## config.mk

```make
export PLATFORM = asap7
export DESIGN_NAME = vga_timing_generator
export DESIGN_NICKNAME = d
export VERILOG_FILES = /design/src/rtl/vga_timing_generator.sv
export SDC_FILE = /design/constraint.sdc
export NUM_CORES = 1
export LEC_CHECK = 0
export ABC_AREA = 1
export BUFFER_PORTS_ARGS = -buffer_cell BUFx2_ASAP7_75t_R
export CAP_MARGIN = 5
export CORE_AREA = 1 1 9.9 10.1
export CORNER = TC
export CTS_BUF_LIST = BUFx2_ASAP7_75t_R BUFx4_ASAP7_75t_R BUFx8_ASAP7_75t_R
export DETAILED_ROUTE_END_ITERATION = 10
export DIE_AREA = 0 0 10.9 11.1
export SYNTH_ARGS = -nofsm -noshare
export SYNTH_HDL_FRONTEND = slang
export SYNTH_SLANG_ARGS = --single-unit
```

## constraint.sdc

```tcl
# times in ps, capacitances in fF
create_clock -name control_clock -period 295 [get_ports control_clock]
set_clock_uncertainty 20 [all_clocks]
set_input_delay 44.25 -clock control_clock [delete_from_list [all_inputs] [get_ports control_clock]]
set_output_delay 44.25 -clock control_clock [all_outputs]
set_load 10 [all_outputs]
```

## src/rtl/vga_timing_generator.sv

```systemverilog
// -----------------------------------------------------------------------------
// vga_timing_generator
//
// Parametrised horizontal/vertical raster timing for a pixel-clock domain.
// Produces sync pulses of programmable polarity, display enable, raw pixel
// coordinates and one-cycle line/frame start strobes.
//
// Every output is a register. The decode for the sync/enable/strobe registers
// is taken from the next-state counter values, so in any cycle h_sync, v_sync
// and display_enable describe exactly the pixel_x/pixel_y shown in that cycle.
//
// Optional build macro:
//   VGA_TIMING_FRAME_CNT_EN - adds a 16-bit wrapping frame_count output that
//                             increments on every frame_start cycle.
// -----------------------------------------------------------------------------
module vga_timing_generator #(
    parameter int H_ACTIVE     = 640,
    parameter int H_FP         = 16,
    parameter int H_SYNC       = 96,
    parameter int H_BP         = 48,
    parameter int V_ACTIVE     = 480,
    parameter int V_FP         = 10,
    parameter int V_SYNC       = 2,
    parameter int V_BP         = 33,
    parameter int H_POL        = 0,
    parameter int V_POL        = 0,
    parameter int COUNTER_SIZE = 11
) (
    input  logic                    control_clock,
    input  logic                    reset_n,
    input  logic                    enable,
    output logic                    h_sync,
    output logic                    v_sync,
    output logic                    display_enable,
    output logic [COUNTER_SIZE-1:0] pixel_x,
    output logic [COUNTER_SIZE-1:0] pixel_y,
    output logic                    line_start,
    output logic                    frame_start
`ifdef VGA_TIMING_FRAME_CNT_EN
    ,
    output logic [15:0]             frame_count
`endif
);

    // -------------------------------------------------------------------------
    // Derived timing constants
    // -------------------------------------------------------------------------
    localparam int H_TOTAL = H_ACTIVE + H_FP + H_SYNC + H_BP;
    localparam int V_TOTAL = V_ACTIVE + V_FP + V_SYNC + V_BP;

    localparam logic [COUNTER_SIZE-1:0] CNT_ZERO     = COUNTER_SIZE'(0);
    localparam logic [COUNTER_SIZE-1:0] CNT_ONE      = COUNTER_SIZE'(1);

    localparam logic [COUNTER_SIZE-1:0] H_LAST       = COUNTER_SIZE'(H_TOTAL - 1);
    localparam logic [COUNTER_SIZE-1:0] H_ACT_END    = COUNTER_SIZE'(H_ACTIVE);
    localparam logic [COUNTER_SIZE-1:0] H_SYNC_FIRST = COUNTER_SIZE'(H_ACTIVE + H_FP);
    localparam logic [COUNTER_SIZE-1:0] H_SYNC_LAST  = COUNTER_SIZE'(H_ACTIVE + H_FP + H_SYNC - 1);

    localparam logic [COUNTER_SIZE-1:0] V_LAST       = COUNTER_SIZE'(V_TOTAL - 1);
    localparam logic [COUNTER_SIZE-1:0] V_ACT_END    = COUNTER_SIZE'(V_ACTIVE);
    localparam logic [COUNTER_SIZE-1:0] V_SYNC_FIRST = COUNTER_SIZE'(V_ACTIVE + V_FP);
    localparam logic [COUNTER_SIZE-1:0] V_SYNC_LAST  = COUNTER_SIZE'(V_ACTIVE + V_FP + V_SYNC - 1);

    // Asserted and idle levels of the two sync outputs
    localparam logic H_ON  = (H_POL != 0) ? 1'b1 : 1'b0;
    localparam logic H_OFF = (H_POL != 0) ? 1'b0 : 1'b1;
    localparam logic V_ON  = (V_POL != 0) ? 1'b1 : 1'b0;
    localparam logic V_OFF = (V_POL != 0) ? 1'b0 : 1'b1;

    // -------------------------------------------------------------------------
    // Elaboration-time parameter legality
    // -------------------------------------------------------------------------
    if ((COUNTER_SIZE < 1) || (COUNTER_SIZE > 30)) begin : g_bad_counter_size
        $error("vga_timing_generator: COUNTER_SIZE must be within 1..30");
    end

    if ((H_ACTIVE <= 0) || (H_FP <= 0) || (H_SYNC <= 0) || (H_BP <= 0)) begin : g_bad_h_params
        $error("vga_timing_generator: horizontal active/porch/sync widths must be non-zero");
    end

    if ((V_ACTIVE <= 0) || (V_FP <= 0) || (V_SYNC <= 0) || (V_BP <= 0)) begin : g_bad_v_params
        $error("vga_timing_generator: vertical active/porch/sync widths must be non-zero");
    end

    if ((H_TOTAL - 1) >= (1 << COUNTER_SIZE)) begin : g_h_overflow
        $error("vga_timing_generator: H_TOTAL-1 does not fit in COUNTER_SIZE bits");
    end

    if ((V_TOTAL - 1) >= (1 << COUNTER_SIZE)) begin : g_v_overflow
        $error("vga_timing_generator: V_TOTAL-1 does not fit in COUNTER_SIZE bits");
    end

    // -------------------------------------------------------------------------
    // Decode helpers
    // -------------------------------------------------------------------------
    // Inclusive window test on an unsigned position
    function automatic logic in_window(
        input logic [COUNTER_SIZE-1:0] pos,
        input logic [COUNTER_SIZE-1:0] first,
        input logic [COUNTER_SIZE-1:0] last
    );
        in_window = (pos >= first) && (pos <= last);
    endfunction

    // Wrapping increment of a position counter
    function automatic logic [COUNTER_SIZE-1:0] wrap_inc(
        input logic [COUNTER_SIZE-1:0] pos,
        input logic [COUNTER_SIZE-1:0] last
    );
        if (pos == last) begin
            wrap_inc = CNT_ZERO;
        end else begin
            wrap_inc = pos + CNT_ONE;
        end
    endfunction

    // -------------------------------------------------------------------------
    // State
    // -------------------------------------------------------------------------
    logic [COUNTER_SIZE-1:0] h_count_r;
    logic [COUNTER_SIZE-1:0] v_count_r;
    logic                    h_sync_r;
    logic                    v_sync_r;
    logic                    display_enable_r;
    logic                    line_start_r;
    logic                    frame_start_r;

    logic [COUNTER_SIZE-1:0] h_next_s;
    logic [COUNTER_SIZE-1:0] v_next_s;
    logic                    h_wrap_s;
    logic                    h_sync_next_s;
    logic                    v_sync_next_s;
    logic                    display_enable_next_s;
    logic                    line_start_next_s;
    logic                    frame_start_next_s;

    // Next raster position: hold when not enabled, v steps only on the h wrap
    always_comb begin
        h_next_s = h_count_r;
        v_next_s = v_count_r;
        h_wrap_s = (h_count_r == H_LAST);
        if (enable) begin
            h_next_s = wrap_inc(h_count_r, H_LAST);
            if (h_wrap_s) begin
                v_next_s = wrap_inc(v_count_r, V_LAST);
            end else begin
                v_next_s = v_count_r;
            end
        end else begin
            h_next_s = h_count_r;
            v_next_s = v_count_r;
        end
    end

    // Region and strobe decode of the position that becomes visible next cycle
    always_comb begin
        h_sync_next_s         = H_OFF;
        v_sync_next_s         = V_OFF;
        display_enable_next_s = 1'b0;
        line_start_next_s     = 1'b0;
        frame_start_next_s    = 1'b0;

        if (in_window(h_next_s, H_SYNC_FIRST, H_SYNC_LAST)) begin
            h_sync_next_s = H_ON;
        end else begin
            h_sync_next_s = H_OFF;
        end

        if (in_window(v_next_s, V_SYNC_FIRST, V_SYNC_LAST)) begin
            v_sync_next_s = V_ON;
        end else begin
            v_sync_next_s = V_OFF;
        end

        display_enable_next_s = (h_next_s < H_ACT_END) && (v_next_s < V_ACT_END);

        // Strobes fire only on an enabled cycle that actually enters column 0,
        // so a stalled pixel at column 0 never stretches them.
        if (enable && h_wrap_s) begin
            line_start_next_s  = 1'b1;
            frame_start_next_s = (v_next_s == CNT_ZERO);
        end else begin
            line_start_next_s  = 1'b0;
            frame_start_next_s = 1'b0;
        end
    end

    // Position counters; reset parks on the last back-porch pixel of the frame
    always_ff @(posedge control_clock or negedge reset_n) begin
        if (!reset_n) begin
            h_count_r <= H_LAST;
            v_count_r <= V_LAST;
        end else begin
            h_count_r <= h_next_s;
            v_count_r <= v_next_s;
        end
    end

    // Registered sync, enable and strobe outputs aligned with the counters
    always_ff @(posedge control_clock or negedge reset_n) begin
        if (!reset_n) begin
            h_sync_r         <= H_OFF;
            v_sync_r         <= V_OFF;
            display_enable_r <= 1'b0;
            line_start_r     <= 1'b0;
            frame_start_r    <= 1'b0;
        end else begin
            h_sync_r         <= h_sync_next_s;
            v_sync_r         <= v_sync_next_s;
            display_enable_r <= display_enable_next_s;
            line_start_r     <= line_start_next_s;
            frame_start_r    <= frame_start_next_s;
        end
    end

    assign h_sync         = h_sync_r;
    assign v_sync         = v_sync_r;
    assign display_enable = display_enable_r;
    assign pixel_x        = h_count_r;
    assign pixel_y        = v_count_r;
    assign line_start     = line_start_r;
    assign frame_start    = frame_start_r;

`ifdef VGA_TIMING_FRAME_CNT_EN
    // -------------------------------------------------------------------------
    // Frame counter: steps in the same cycle frame_start asserts
    // -------------------------------------------------------------------------
    logic [15:0] frame_count_r;
    logic [15:0] frame_count_next_s;

    // Increment on the frame boundary, natural 16-bit wrap
    always_comb begin
        frame_count_next_s = frame_count_r;
        if (frame_start_next_s) begin
            frame_count_next_s = frame_count_r + 16'd1;
        end else begin
            frame_count_next_s = frame_count_r;
        end
    end

    // Frame counter register
    always_ff @(posedge control_clock or negedge reset_n) begin
        if (!reset_n) begin
            frame_count_r <= 16'd0;
        end else begin
            frame_count_r <= frame_count_next_s;
        end
    end

    assign frame_count = frame_count_r;
`endif

endmodule

```

-- Word-level counts from Yosys, hierarchy flattened
Cells that the tools add are included.
- add/sub/neg operators: 2
- $lt $le $gt $ge: 6
- equal/unequal tests: 2
- muxes and demuxes: 9
- reductions and logical operators: 5
- operators with widths (cell ; number):
    two-way mux 11 bit ; 5
    adder 11 x 1 -> 11 bit, second input constant ; 2
    equality test 11 x 10 -> 1 bit, second input constant ; 2
    greater-or-equal comparator 11 x 10 -> 1 bit, second input constant ; 1
    greater-or-equal comparator 11 x 9 -> 1 bit, second input constant ; 1
    <= comparator 11 x 10 -> 1 bit, second input constant ; 1
    <= comparator 11 x 9 -> 1 bit, second input constant ; 1
    zero test 11 bit ; 1
    less-than comparator 11 x 10 -> 1 bit, second input constant ; 1
    less-than comparator 11 x 9 -> 1 bit, second input constant ; 1
    logical AND 1 bit ; 4
    two-way mux 1 bit ; 4
- flip-flop bits (word level): 27
- output and inout bits: 27
- word-level logic and storage cells: 31

-- Logic depth before layout (Yosys ltp)
Gate-level depths: netlist of the first run.
- depth in word-level cells: 7
- gate-level depth with buffers: 10
- gate-level depth less buffers: 10

-- Least setup slack after synthesis of the first run
OpenSTA, ideal clock, no wires.
- path kind: register -> register
- from: register h_count_r[5], in the netlist pixel_x[5]
- to: register v_sync_r, in the netlist v_sync
- library setup time: 26.5 ps
- arrival: 277.3 ps
- required time: 248.5 ps
- slack: -28.7 ps
- stages on the path, launching flop included: 9
- buffers on the path: 0
- clock period less this slack: 323.7 ps
- path through: DFFASRHQNx1 -> INVx4 -> NOR2x2 -> NAND2x2 -> NOR3x2 -> NAND2x1 -> NAND3x1 -> AND2x2 -> NAND3x1
- word-level cells in the longest chain between the ends: 6
- elaborated cells between the ends (all ways): 7
- RTL lines (item ; line ; RTL):
    start, declared ; 120 ; logic [COUNTER_SIZE-1:0] h_count_r;
    start signal, assigned ; 194 ; h_count_r <= h_next_s;
    equality test 11 x 10 -> 1 bit (*) ; 141 ; h_wrap_s = (h_count_r == H_LAST);
    two-way mux 11 bit (*) ; 144 ; if (h_wrap_s) begin
    two-way mux 11 bit (*) ; 142 ; if (enable) begin
    greater-or-equal comparator 11 x 9 -> 1 bit / <= comparator 11 x 9 -> 1 bit (equally long branches) ; 102 ; in_window = (pos >= first) && (pos <= last);
    logical AND 1 bit (*) ; 102 ;
    two-way mux 1 bit (*) ; 169 ; if (in_window(v_next_s, V_SYNC_FIRST, V_SYNC_LAST)) begin
    via v_sync_next_s ; 132 ; logic v_sync_next_s;
    end signal, assigned ; 209 ; v_sync_r <= v_sync_next_s;
    end, declared ; 123 ; logic v_sync_r;
The timed path passes the listed nets; every way through them passes the cells marked *.

-- Worst setup path after layout of the first run
- from: register h_count_r[6], in the netlist pixel_x[6]
- to: register v_sync_r, in the netlist v_sync
- word-level cells in the longest chain between the ends: 6
- elaborated cells between the ends (all ways): 7
- RTL lines (item ; line ; RTL):
    equality test 11 x 10 -> 1 bit (*) ; 141 ;
    two-way mux 11 bit (*) ; 144 ;
    two-way mux 11 bit (*) ; 142 ;
    via v_next_s[5] ; 129 ; logic [COUNTER_SIZE-1:0] v_next_s;
    greater-or-equal comparator 11 x 9 -> 1 bit / <= comparator 11 x 9 -> 1 bit (equally long branches) ; 102 ;
    logical AND 1 bit (*) ; 102 ;
    two-way mux 1 bit (*) ; 169 ;
    via v_sync_next_s ; 132 ;
Marks and branches as above.

==> results of run 1 <==
[flip-flops by register name, summed over array words and instances, names as in the netlist]
signal,cells
line_start,1
h_sync,1
pixel_y,11
v_sync,1
frame_start,1
display_enable,1
pixel_x,11
[cell type report]
type | count | area (um^2)
Fill cell | 451 | 36.54
Multi-Input combinational cell | 147 | 18.23
Sequential cell | 27 | 10.24
Timing Repair Buffer | 93 | 8.398
Inverter | 39 | 2.100
Tap cell | 66 | 1.925
Tie cell | 27 | 1.181
Clock buffer | 3 | 0.2187
Clock inverter | 1 | 0.08748
[power by group through the flow]
| stage | Sequential (uW) | Clock, uW | Combinational (uW) |
|---|---|---|---|
| 2_1_floorplan | 157 | 0 | 217 |
| 3_3_place_gp | 143 | 0 | 329 |
| 3_5_place_dp | 144 | 0 | 328 |
| 4_1_cts | 139 | 49.2 | 343 |
| 5_1_grt | 140 | 51.9 | 369 |
| 6_report | 139 | 47.8 | 356 |
[worst max-delay path, cell delays in order, from the launching register on]
cell and delay, ps:
DFFASRHQNx1 89, AND2x4 34, NAND2x2 13, NOR3x2 30, NAND3x2 21, AOI21x1 20, NAND2x2 19, NOR2x1 17
NAND3x1 20
[routing by layer]
layer	track usage	share of wire	vias to the layer above
M1	-	-	876
M2	0.1407	0.39	1180
M3	0.1463	0.54	70
M4	0.01281	0.055	17
M5	0.01147	0.016	0
M6	0	0	0
M7	0	0	-
[cells in the mapped netlist, drive strengths merged (2+ instances only)]
cell type | count | area, um^2
NOR3 | 7 | 1.254
AND2 | 14 | 1.283
OAI21 | 5 | 0.5832
BUF | 4 | 0.5249
OA21 | 4 | 0.4082
AND3 | 6 | 0.5249
INV | 39 | 1.997
NAND2 | 31 | 3.120
AO21 | 2 | 0.1750
DFFASRHQN | 27 | 10.24
NOR2 | 35 | 3.645
AND4 | 2 | 0.2041
XOR2 | 10 | 1.604
AOI21 | 10 | 1.166
NAND3 | 18 | 3.281
[logic make-up (layout without fill, tap and decap cells)]
group / after synthesis / in the layout
AO/OA/AOI/OAI: 22 / 22
XOR/XNOR: 11 / 11
buffers and inverters: 43 / 136
flip-flops: 27 / 27
other: 1 / 27
AND/OR/NAND/NOR: 114 / 114
[through the flow]
step                      cell area [um^2]  utilization  setup TNS [ps]  hold slack [ps]
after floorplan                      31.67            -          -79.86           -2.418
after global placement               39.93       0.5061          -25.05            52.86
after detailed placement             39.93       0.5061          -33.15            53.35
after CTS                            41.79       0.5296          -47.35            2.370
after global routing                 42.37       0.5370          -138.8            2.039
final                                42.37       0.5370          -50.59          -0.3812
[timing repair]
| action | CTS | global route |
|---|---|---|
| resized for setup | 12 | 11 |
| hold endpoints to repair | 15 | 0 |
| hold buffers | 1 | 0 |
| setup buffers | 10 | 2 |
| setup endpoints to repair | 7 | 13 |
| pin swaps | 21 | 7 |
[path summary, 6_finish.rpt]
path	from	endpoint	slack, ps
max	pixel_x[6]$_DFF_PN0_	v_sync$_DFF_PN1_	-15
min	reset_n	pixel_x[5]$_DFF_PN0_	-0.4
max reg2reg	pixel_x[6]$_DFF_PN0_	v_sync$_DFF_PN1_	-15
min reg2reg	pixel_y[3]$_DFF_PN1_	pixel_y[3]$_DFF_PN1_	60
max in group asynchronous	reset_n	pixel_x[3]$_DFF_PN1_	183
min in group control_clock	enable	pixel_x[0]$_DFF_PN1_	26
==> reports/qor.csv, run 1 <==
metric,value,unit
fin_ws,-14.64,ps
drt_iter0_drc,19,
cts_tree,done,
async_flop_share,1.000,
dr_total_vias,2143,
report.final.slew_viol_count,0,
synthSimpleGateAreaFrac,0.4401,
period_needed,309.6,ps
r2r_cells,8,
start_kind,flip-flop,
rsz0062_at_grt,yes,
clk_pin_slew,51,ps
initial_core_util,0.3858,
p_int,277.7,uW
dp.cells,386,
grt_max_degree,28,
final_common_cell,BUFx3,
status,"complete, but fails checks",
power_leakage,0.03867,uW
portBuffers,29,
wire_per_inst,1.541,um
num_antenna_cells,0,
area_growth,39.18,%
cts_sinks,27,
worst_pin_slew,144.6,ps
die_x,10.90,um
maxCapViolations,0,
drc,0,
nNetsFinal,341,
wl_m2,241,um
clock_latency,54,ps
yosysSeqAreaShare,0.3362,
min_period_over_period,1.050,
wl_m4,34,um
pwr-share-clk,0.088,
ys_seq_elements,27,
hold_path.class,in -> async,
dr_wl_m3,334,um
synthFlopType,DFFASRHQNx1,
synthesis.area,30.44,um^2
mostFrequentLayoutCells,"BUFx3 (58), BUFx2 (29), INVx1 (27), DFFASRHQNx1 (27), TIEHIx1 (27)",
syn_inst,218,
hpwl,503.4,um
cp_max_fo,8,
synth_compound_area_frac,0.08142,
arrival,324,ps
first_global_vias,2120,
synth_comb_area_leader,simple AND/OR/NAND/NOR gates,
yosysWarnings,1,
synth_xor_area_frac,0.05795,
totalWireLength,621,um
grt-ovfl-total,0,
place_congestion,0.5611,
instances_no_fill,403,
die_h,11.10,um
io-pin-count,30,
avgSynthCellArea,0.1396,um^2
row_count,33,
worstSetupPathType,reg -> reg,
drive_above_1_share,0.4926,
grt_pass1_wl,999,um
whs,-0.3812,ps
via_per_inst,5.318,
yosysUniqueCellTypes,30,
post-place-ws,-12.15,ps
pwr-share-seq,0.256,
cts.root.buffer_cell,BUFx2,
sw_frac_of_total,0.4881,
cts_htree_levels,1,
power_density,12810,nW/um^2
dieArea,121.0,um^2
worstSetupEndpointType,flip-flop,
pwr-share-comb,0.656,
hold_viol_final,2,
grt.total_usage,0.06498,
critPathRequiredTime,309,ps
finalPower,542.5,uW
maxSlewHeadroom,0.5481,
failed_checks,"negative hold slack, negative setup slack",
max_freq,3.230,GHz
drt_first_pass_iters,2,
synthAdderAreaFrac,0,
power_switching,264.8,uW
cts_made_buffers,3,
peakVddDrop,4.869,mV
core,78.91,um^2
ant_nets,0,
finalSetupViolCount,7,
clockBufferDepth,2,
No activity file was read; power rests on OpenSTA's default activity.
==> run 2, diff against run 1 <==
- CELL_PAD_IN_SITES_DETAIL_PLACEMENT: unset -> 0
- CELL_PAD_IN_SITES_GLOBAL_PLACEMENT: unset -> 2
- CORE_AREA: 1 1 9.9 10.1 -> 1 1 10.3 10.5
- DIE_AREA: 0 0 10.9 11.1 -> 0 0 11.3 11.5
- PLACE_DENSITY_LB_ADDON: unset -> 0.1
==> run 2 against run 1 <==
Net effect: the flow finishes with violations (negative setup slack); wire length did not move; non-clock buffer count rose by 4; sequential share of layout area rose by 0.20 points; cell area fell by 0.83%; die area rose by 7.4%; critical path depth fell by 1; flip-flop and latch count did not move; final cell count rose by 1.5%; count of clock-buffer cells in the layout did not move; clock power rose by 2%; fmax rose by 2.6%.
==> reports/qor.csv, run 2 (synthesized netlist as in run 1, its figures left out) <==
metric,value,unit,change
topRoutingLayerUsed,M5,,
maxCapViolations,0,,unchanged
min_period_over_period,1.023,,-0.02680
sw_frac_of_total,0.4907,,+0.002597
via_per_inst,5.264,,-1.0%
pwr-share-comb,0.652,,-0.004
wl_m2,247,um,+2.5%
hold_path.class,in -> async,,
io-pin-count,30,,unchanged
cts.root.buffer_cell,BUFx2,,
wl_m4,23,um,-32%
register_area,10.24,um^2,unchanged
cts_sinks,27,,unchanged
place_congestion,0.5284,,-5.8%
hold_viol_final,0,,-2
failed_checks,negative setup slack,,
period_needed,301.7,ps,-7.905 ps
dr_wl_m3,331,um,-0.90%
core,84.77,um^2,+7.4%
critPathRequiredTime,312,ps,+2 ps
worstSetupPathType,reg -> reg,,
cp_max_fo,8,,unchanged
cts_tree,done,,
finalSetupViolCount,4,,-3
worstSetupEndpointType,flip-flop,,
p_int,271.7,uW,-2.1%
cts_made_buffers,3,,unchanged
clock_latency,55,ps,about the same
post-place-ws,-18.85,ps,-6.705 ps
drt_iter0_drc,11,,-8
final_common_cell,BUFx3,,
utilization,0.4957,,-0.04125
portBuffers,29,,unchanged
die_x,11.30,um,+3.7%
num_antenna_cells,0,,unchanged
worst_pin_slew,148.9,ps,+4.252 ps
maxSlewHeadroom,0.5348,,-0.01329
setup_tns,-24.71,ps,+25.88 ps
first_global_vias,2174,,+2.5%
fillers,513,,+14%
dr_total_vias,2153,,+0.47%
grt.total_usage,0.06183,,-0.003150
fin_ws,-6.740,ps,+7.905 ps
grt_pass1_wl,1.019,mm,+2.0%
area_growth,38.03,%,
peakVddDrop,4.405,mV,-9.5%
die_h,11.50,um,+3.6%
report.final.slew_viol_count,0,,unchanged
start_kind,flip-flop,,
pwr-share-clk,0.091,,+0.003
power_density,12700,nW/um^2,-0.82%
power_switching,261.9,uW,-1.1%
dieArea,130.0,um^2,+7.4%
arrival,319,ps,-5 ps
nNetsFinal,345,,+1.2%
wire_per_inst,1.518,um,-1.5%
power_leakage,0.03760,uW,-2.8%
drt_first_pass_iters,2,,unchanged
max_freq,3.314,GHz,+2.6%
multiInputGateArea,18.06,um^2,-0.88%
grt-ovfl-total,0,,unchanged
grt_max_degree,28,,unchanged
mostFrequentLayoutCells,"BUFx3 (69), INVx1 (30), BUFx2 (29)",,
drc,0,,unchanged
status,"complete, but fails checks",,
hpwl,517.9,um,+2.9%
clk_pin_slew,49,ps,-3 ps
totalWireLength,621,um,unchanged
pwr-share-seq,0.257,,about the same
finalPower,533.6,uW,-1.6%
row_count,34,,+3.0%
initial_core_util,0.3591,,-0.02668
rsz0062_at_grt,yes,,
drive_above_1_share,0.4897,,-0.002846
ant_nets,0,,unchanged
clockBufferDepth,2,,unchanged
cts_htree_levels,1,,unchanged
[run 2: path summary, 6_finish.rpt]
check	to	slack (ps)	from	cells past startpoint
worst min-delay path	pixel_y[8]$_DFF_PN0_	0.2	reset_n	2
worst max register to register	v_sync$_DFF_PN1_	-7	pixel_x[2]$_DFF_PN1_	7
min in group control_clock	pixel_x[1]$_DFF_PN1_	19	enable	3
max in group asynchronous	pixel_x[4]$_DFF_PN1_	183	reset_n	2
worst min register to register	pixel_y[7]$_DFF_PN0_	58	pixel_y[7]$_DFF_PN0_	1
worst max-delay path	v_sync$_DFF_PN1_	-7	pixel_x[2]$_DFF_PN1_	7
[run 2: layout make-up]
cell class                 instances  area share
multi-input combinational        147      0.4299
sequential                        27      0.2436
timing repair buffer              97      0.1957
inverter                          39     0.04823
tap                               68     0.04719
tie                               27     0.02811
clock buffer                       3    0.005205
clock inverter                     1    0.002082
[run 2: repair_timing]
| action | CTS | global route |
|---|---|---|
| pin swaps | 6 | 7 |
| resized for setup | 4 | 7 |
| hold endpoints to repair | 15 | 0 |
| endpoints found under the setup margin | 9 | 13 |
| setup buffers | 9 | 6 |
| hold buffers | 1 | 0 |
[run 2: critical path, cell delays in order, from the launching register on]
cell	delay, ps
DFFASRHQNx1	78
NOR2x2	25
NAND2x1	23
NOR3x2	39
NAND2x1	23
XOR2x2	34
AND2x2	24
NAND3x1	16
[run 2: power by group through the flow]
| stage | logic [uW] | clock network, uW | registers [uW] |
|---|---|---|---|
| 3_3_place_gp | 313 | 0 | 147 |
| 5_1_grt | 362 | 53.1 | 139 |
| 3_5_place_dp | 312 | 0 | 147 |
| 4_1_cts | 334 | 50.2 | 139 |
| 6_report | 348 | 48.7 | 137 |
| 2_1_floorplan | 217 | 0 | 157 |
[run 2: metrics by stage]
step | hold slack [ps] | instance area [um^2] | cells
6_report | 0.2478 | 42.02 | 409
4_1_cts | 3.539 | 41.35 | 404
3_5_place_dp | 54.43 | 39.99 | 390
3_3_place_gp | 53.87 | 39.99 | 390
5_1_grt | 2.065 | 42.02 | 409
2_1_floorplan | -2.418 | 31.67 | 244
[run 2: routing by layer]
layer | track usage | up-vias
M7 | 0 | -
M2 | 0.1355 | 1193
M5 | 0.01583 | 0
M6 | 0 | 0
M1 | - | 884
M4 | 0.01200 | 23
M3 | 0.1353 | 53
==> run 3, diff against run 2 <==
- CORE_AREA: 1 1 10.3 10.5 -> 1 1 9.9 10.1
- DIE_AREA: 0 0 11.3 11.5 -> 0 0 10.9 11.1
- clock period: 295 -> 290 ps (I/O delays scaled with it)
==> run 3 against run 2 <==
Net effect: the run still ends with negative setup slack unresolved; sequential share of layout area is 0.71 points lower; hold slack worse by 0.22 ps; wire length is 0.16% higher; first-iteration DRC count is 150% higher; core utilization is 5.3 points higher; die area is 6.9% lower; fmax is 1.7% lower; non-clock buffer count is 5 higher; power is 2.6% higher; critical path type unchanged; highest routed layer unchanged.
==> reports/qor.csv, run 3 (synthesized netlist as in run 1, its figures left out) <==
metric,value,unit,change
clockBufferDepth,2,,unchanged
critical_path_buf_inv_count,0,,unchanged
io-pin-count,30,,unchanged
hpwl,514.8,um,-0.60%
ant_nets,0,,unchanged
cts_tree,done,,
fin_ws,-17.09,ps,-10.35 ps
fillers,471,,-8.2%
wire_per_inst,1.510,um,-0.57%
place_area,40.43,um^2,+1.1%
grt.total_usage,0.06575,,+0.003920
core,78.91,um^2,-6.9%
rsz0062_at_grt,yes,,
r2r_start,pixel_x[1]$_DFF_PN1_,,
first_global_vias,2155,,-0.87%
nNetsFinal,350,,+1.4%
min_period_over_period,1.059,,+0.03608
totalWireLength,622,um,+0.16%
hold_path.class,in -> async,,
worstSetupPathType,reg -> reg,,
power_density,12650,nW/um^2,-0.38%
power_leakage,0.04092,uW,+8.8%
cts_made_buffers,3,,unchanged
grt-ovfl-total,0,,unchanged
row_count,33,,-2.9%
r2r_cells,8,,+1
grt_use_m2,0.1408,,+0.005274
setup_tns,-54.34,ps,-29.62 ps
cts.root.buffer_cell,BUFx2,,
r2r_slack,-17,ps,-10 ps
maxCapViolations,0,,unchanged
regToRegEndpoint,v_sync$_DFF_PN1_,,
grt_max_degree,28,,unchanged
m4_usage,0.01281,,+0.0008134
die_h,11.10,um,-3.5%
worstSetupEndpointType,flip-flop,,
mostFrequentLayoutCells,"BUFx3 (67), INVx1 (29), DFFASRHQNx1 (27), TIEHIx1 (27), BUFx2 (26)",,
busiest_layer,M3,,
path_delay_family,simple AND/OR/NAND/NOR gates,,
die_x,10.90,um,-3.5%
drt_first_pass_iters,2,,unchanged
via_per_inst,5.262,,about the same
failed_checks,negative setup slack,,
grt_pass1_wl,1.008,mm,-1.1%
path_cells,NOR2x2 -> NAND2x1 -> NOR3x2 -> NAND3x2 -> AOI21x1 -> NAND2x1 -> NOR2x1 -> NAND3x1,,
drc,0,,unchanged
hold_viol_final,0,,unchanged
clock_latency,54,ps,about the same
drt_iter0_drc,27,,+16
max_freq,3.256,GHz,-1.7%
drive_above_1_share,0.5173,,+0.02760
cts_sinks,27,,unchanged
finalSetupViolCount,6,,+2
grt.m3_usage,0.1468,,+0.01157
arrival,324,ps,+5 ps
cts_htree_levels,1,,unchanged
critPathRequiredTime,306,ps,-5 ps
postLayoutCellArea,43.29,um^2,+3.0%
report.final.slew_viol_count,0,,unchanged
slowest_stage,DFFASRHQNx1,,
clk_pin_slew,51,ps,+2 ps
critPathMostFrequentCell,NAND2x1,,
peakVddDrop,4.631,mV,+5.1%
maxSlewHeadroom,0.5529,,+0.01814
status,"complete, but fails checks",,
area_growth,42.19,%,
start_kind,flip-flop,,
place_congestion,0.5552,,+5.1%
num_antenna_cells,0,,unchanged
cp_max_fo,8,,unchanged
worst_pin_slew,143.1,ps,-5.806 ps
dieArea,121.0,um^2,-6.9%
slowest_delay,78,ps,about the same
portBuffers,29,,unchanged
dr_total_vias,2168,,+0.70%
period_needed,307.1,ps,+5.348 ps
initial_core_util,0.3858,,+0.02668
final_common_cell,BUFx3,,
[run 3: stage by stage]
step | total power (uW) | cells | setup slack [ps] | util | hold slack, ps
after global placement | 477.9 | 391 | -13.54 | 0.5124 | 52.48
after detailed placement | 478.9 | 391 | -16.48 | 0.5124 | 53.02
after CTS | 541.1 | 405 | -13.59 | 0.5344 | 0.9907
after global routing | 567.0 | 412 | -28.21 | 0.5486 | 2.664
final | 547.6 | 412 | -17.09 | 0.5486 | 0.02560
after floorplan | 379.6 | 244 | -33.73 | - | -3.168
[run 3: routing by layer]
metal  wire length, um  vias up  share of wire
M2                 247     1190           0.40
M4                  26       20          0.042
M5                  14        0          0.023
M3                 333       65           0.54
M7                   0        -              0
M6                   0        0              0
M1                   -      893              -
[run 3: layout make-up]
class | instances | area, um^2 | area share
Clock buffer | 3 | 0.2187 | 0.005052
Clock inverter | 1 | 0.08748 | 0.002021
Inverter | 39 | 2.041 | 0.04715
Multi-Input combinational cell | 147 | 18.31 | 0.4230
Sequential cell | 27 | 10.24 | 0.2364
Tap cell | 66 | 1.925 | 0.04446
Tie cell | 27 | 1.181 | 0.02728
Timing Repair Buffer | 102 | 9.287 | 0.2146
[run 3: timing repair]
action                                  4_1_cts  5_1_grt
endpoints found under the hold margin        15        0
endpoints found under the setup margin        8       16
setup buffers                                 9        8
pin swaps                                    17       19
hold buffers                                  1        0
gates resized for setup                      12       13
[run 3: report_power, final]
group | switching [uW] | internal, uW
combinational | 215 | 149
clock | 36.5 | 12.6
sequential | 15.6 | 119
total | 267 | 281
[run 3: how the worst max path moves through the flow]
| stage | cells after the start | to | from |
|---|---|---|---|
| 5_1_grt | 9 | v_sync$_DFF_PN1_ | pixel_x[10]$_DFF_PN0_ |
| 3_3_place_gp | 8 | v_sync$_DFF_PN1_ | pixel_x[8]$_DFF_PN1_ |
| 2_1_floorplan | 8 | v_sync$_DFF_PN1_ | pixel_x[5]$_DFF_PN0_ |
| 3_5_place_dp | 8 | v_sync$_DFF_PN1_ | pixel_x[7]$_DFF_PN0_ |
| 6_report | 8 | v_sync$_DFF_PN1_ | pixel_x[1]$_DFF_PN1_ |
| 4_1_cts | 9 | v_sync$_DFF_PN1_ | pixel_x[10]$_DFF_PN0_ |
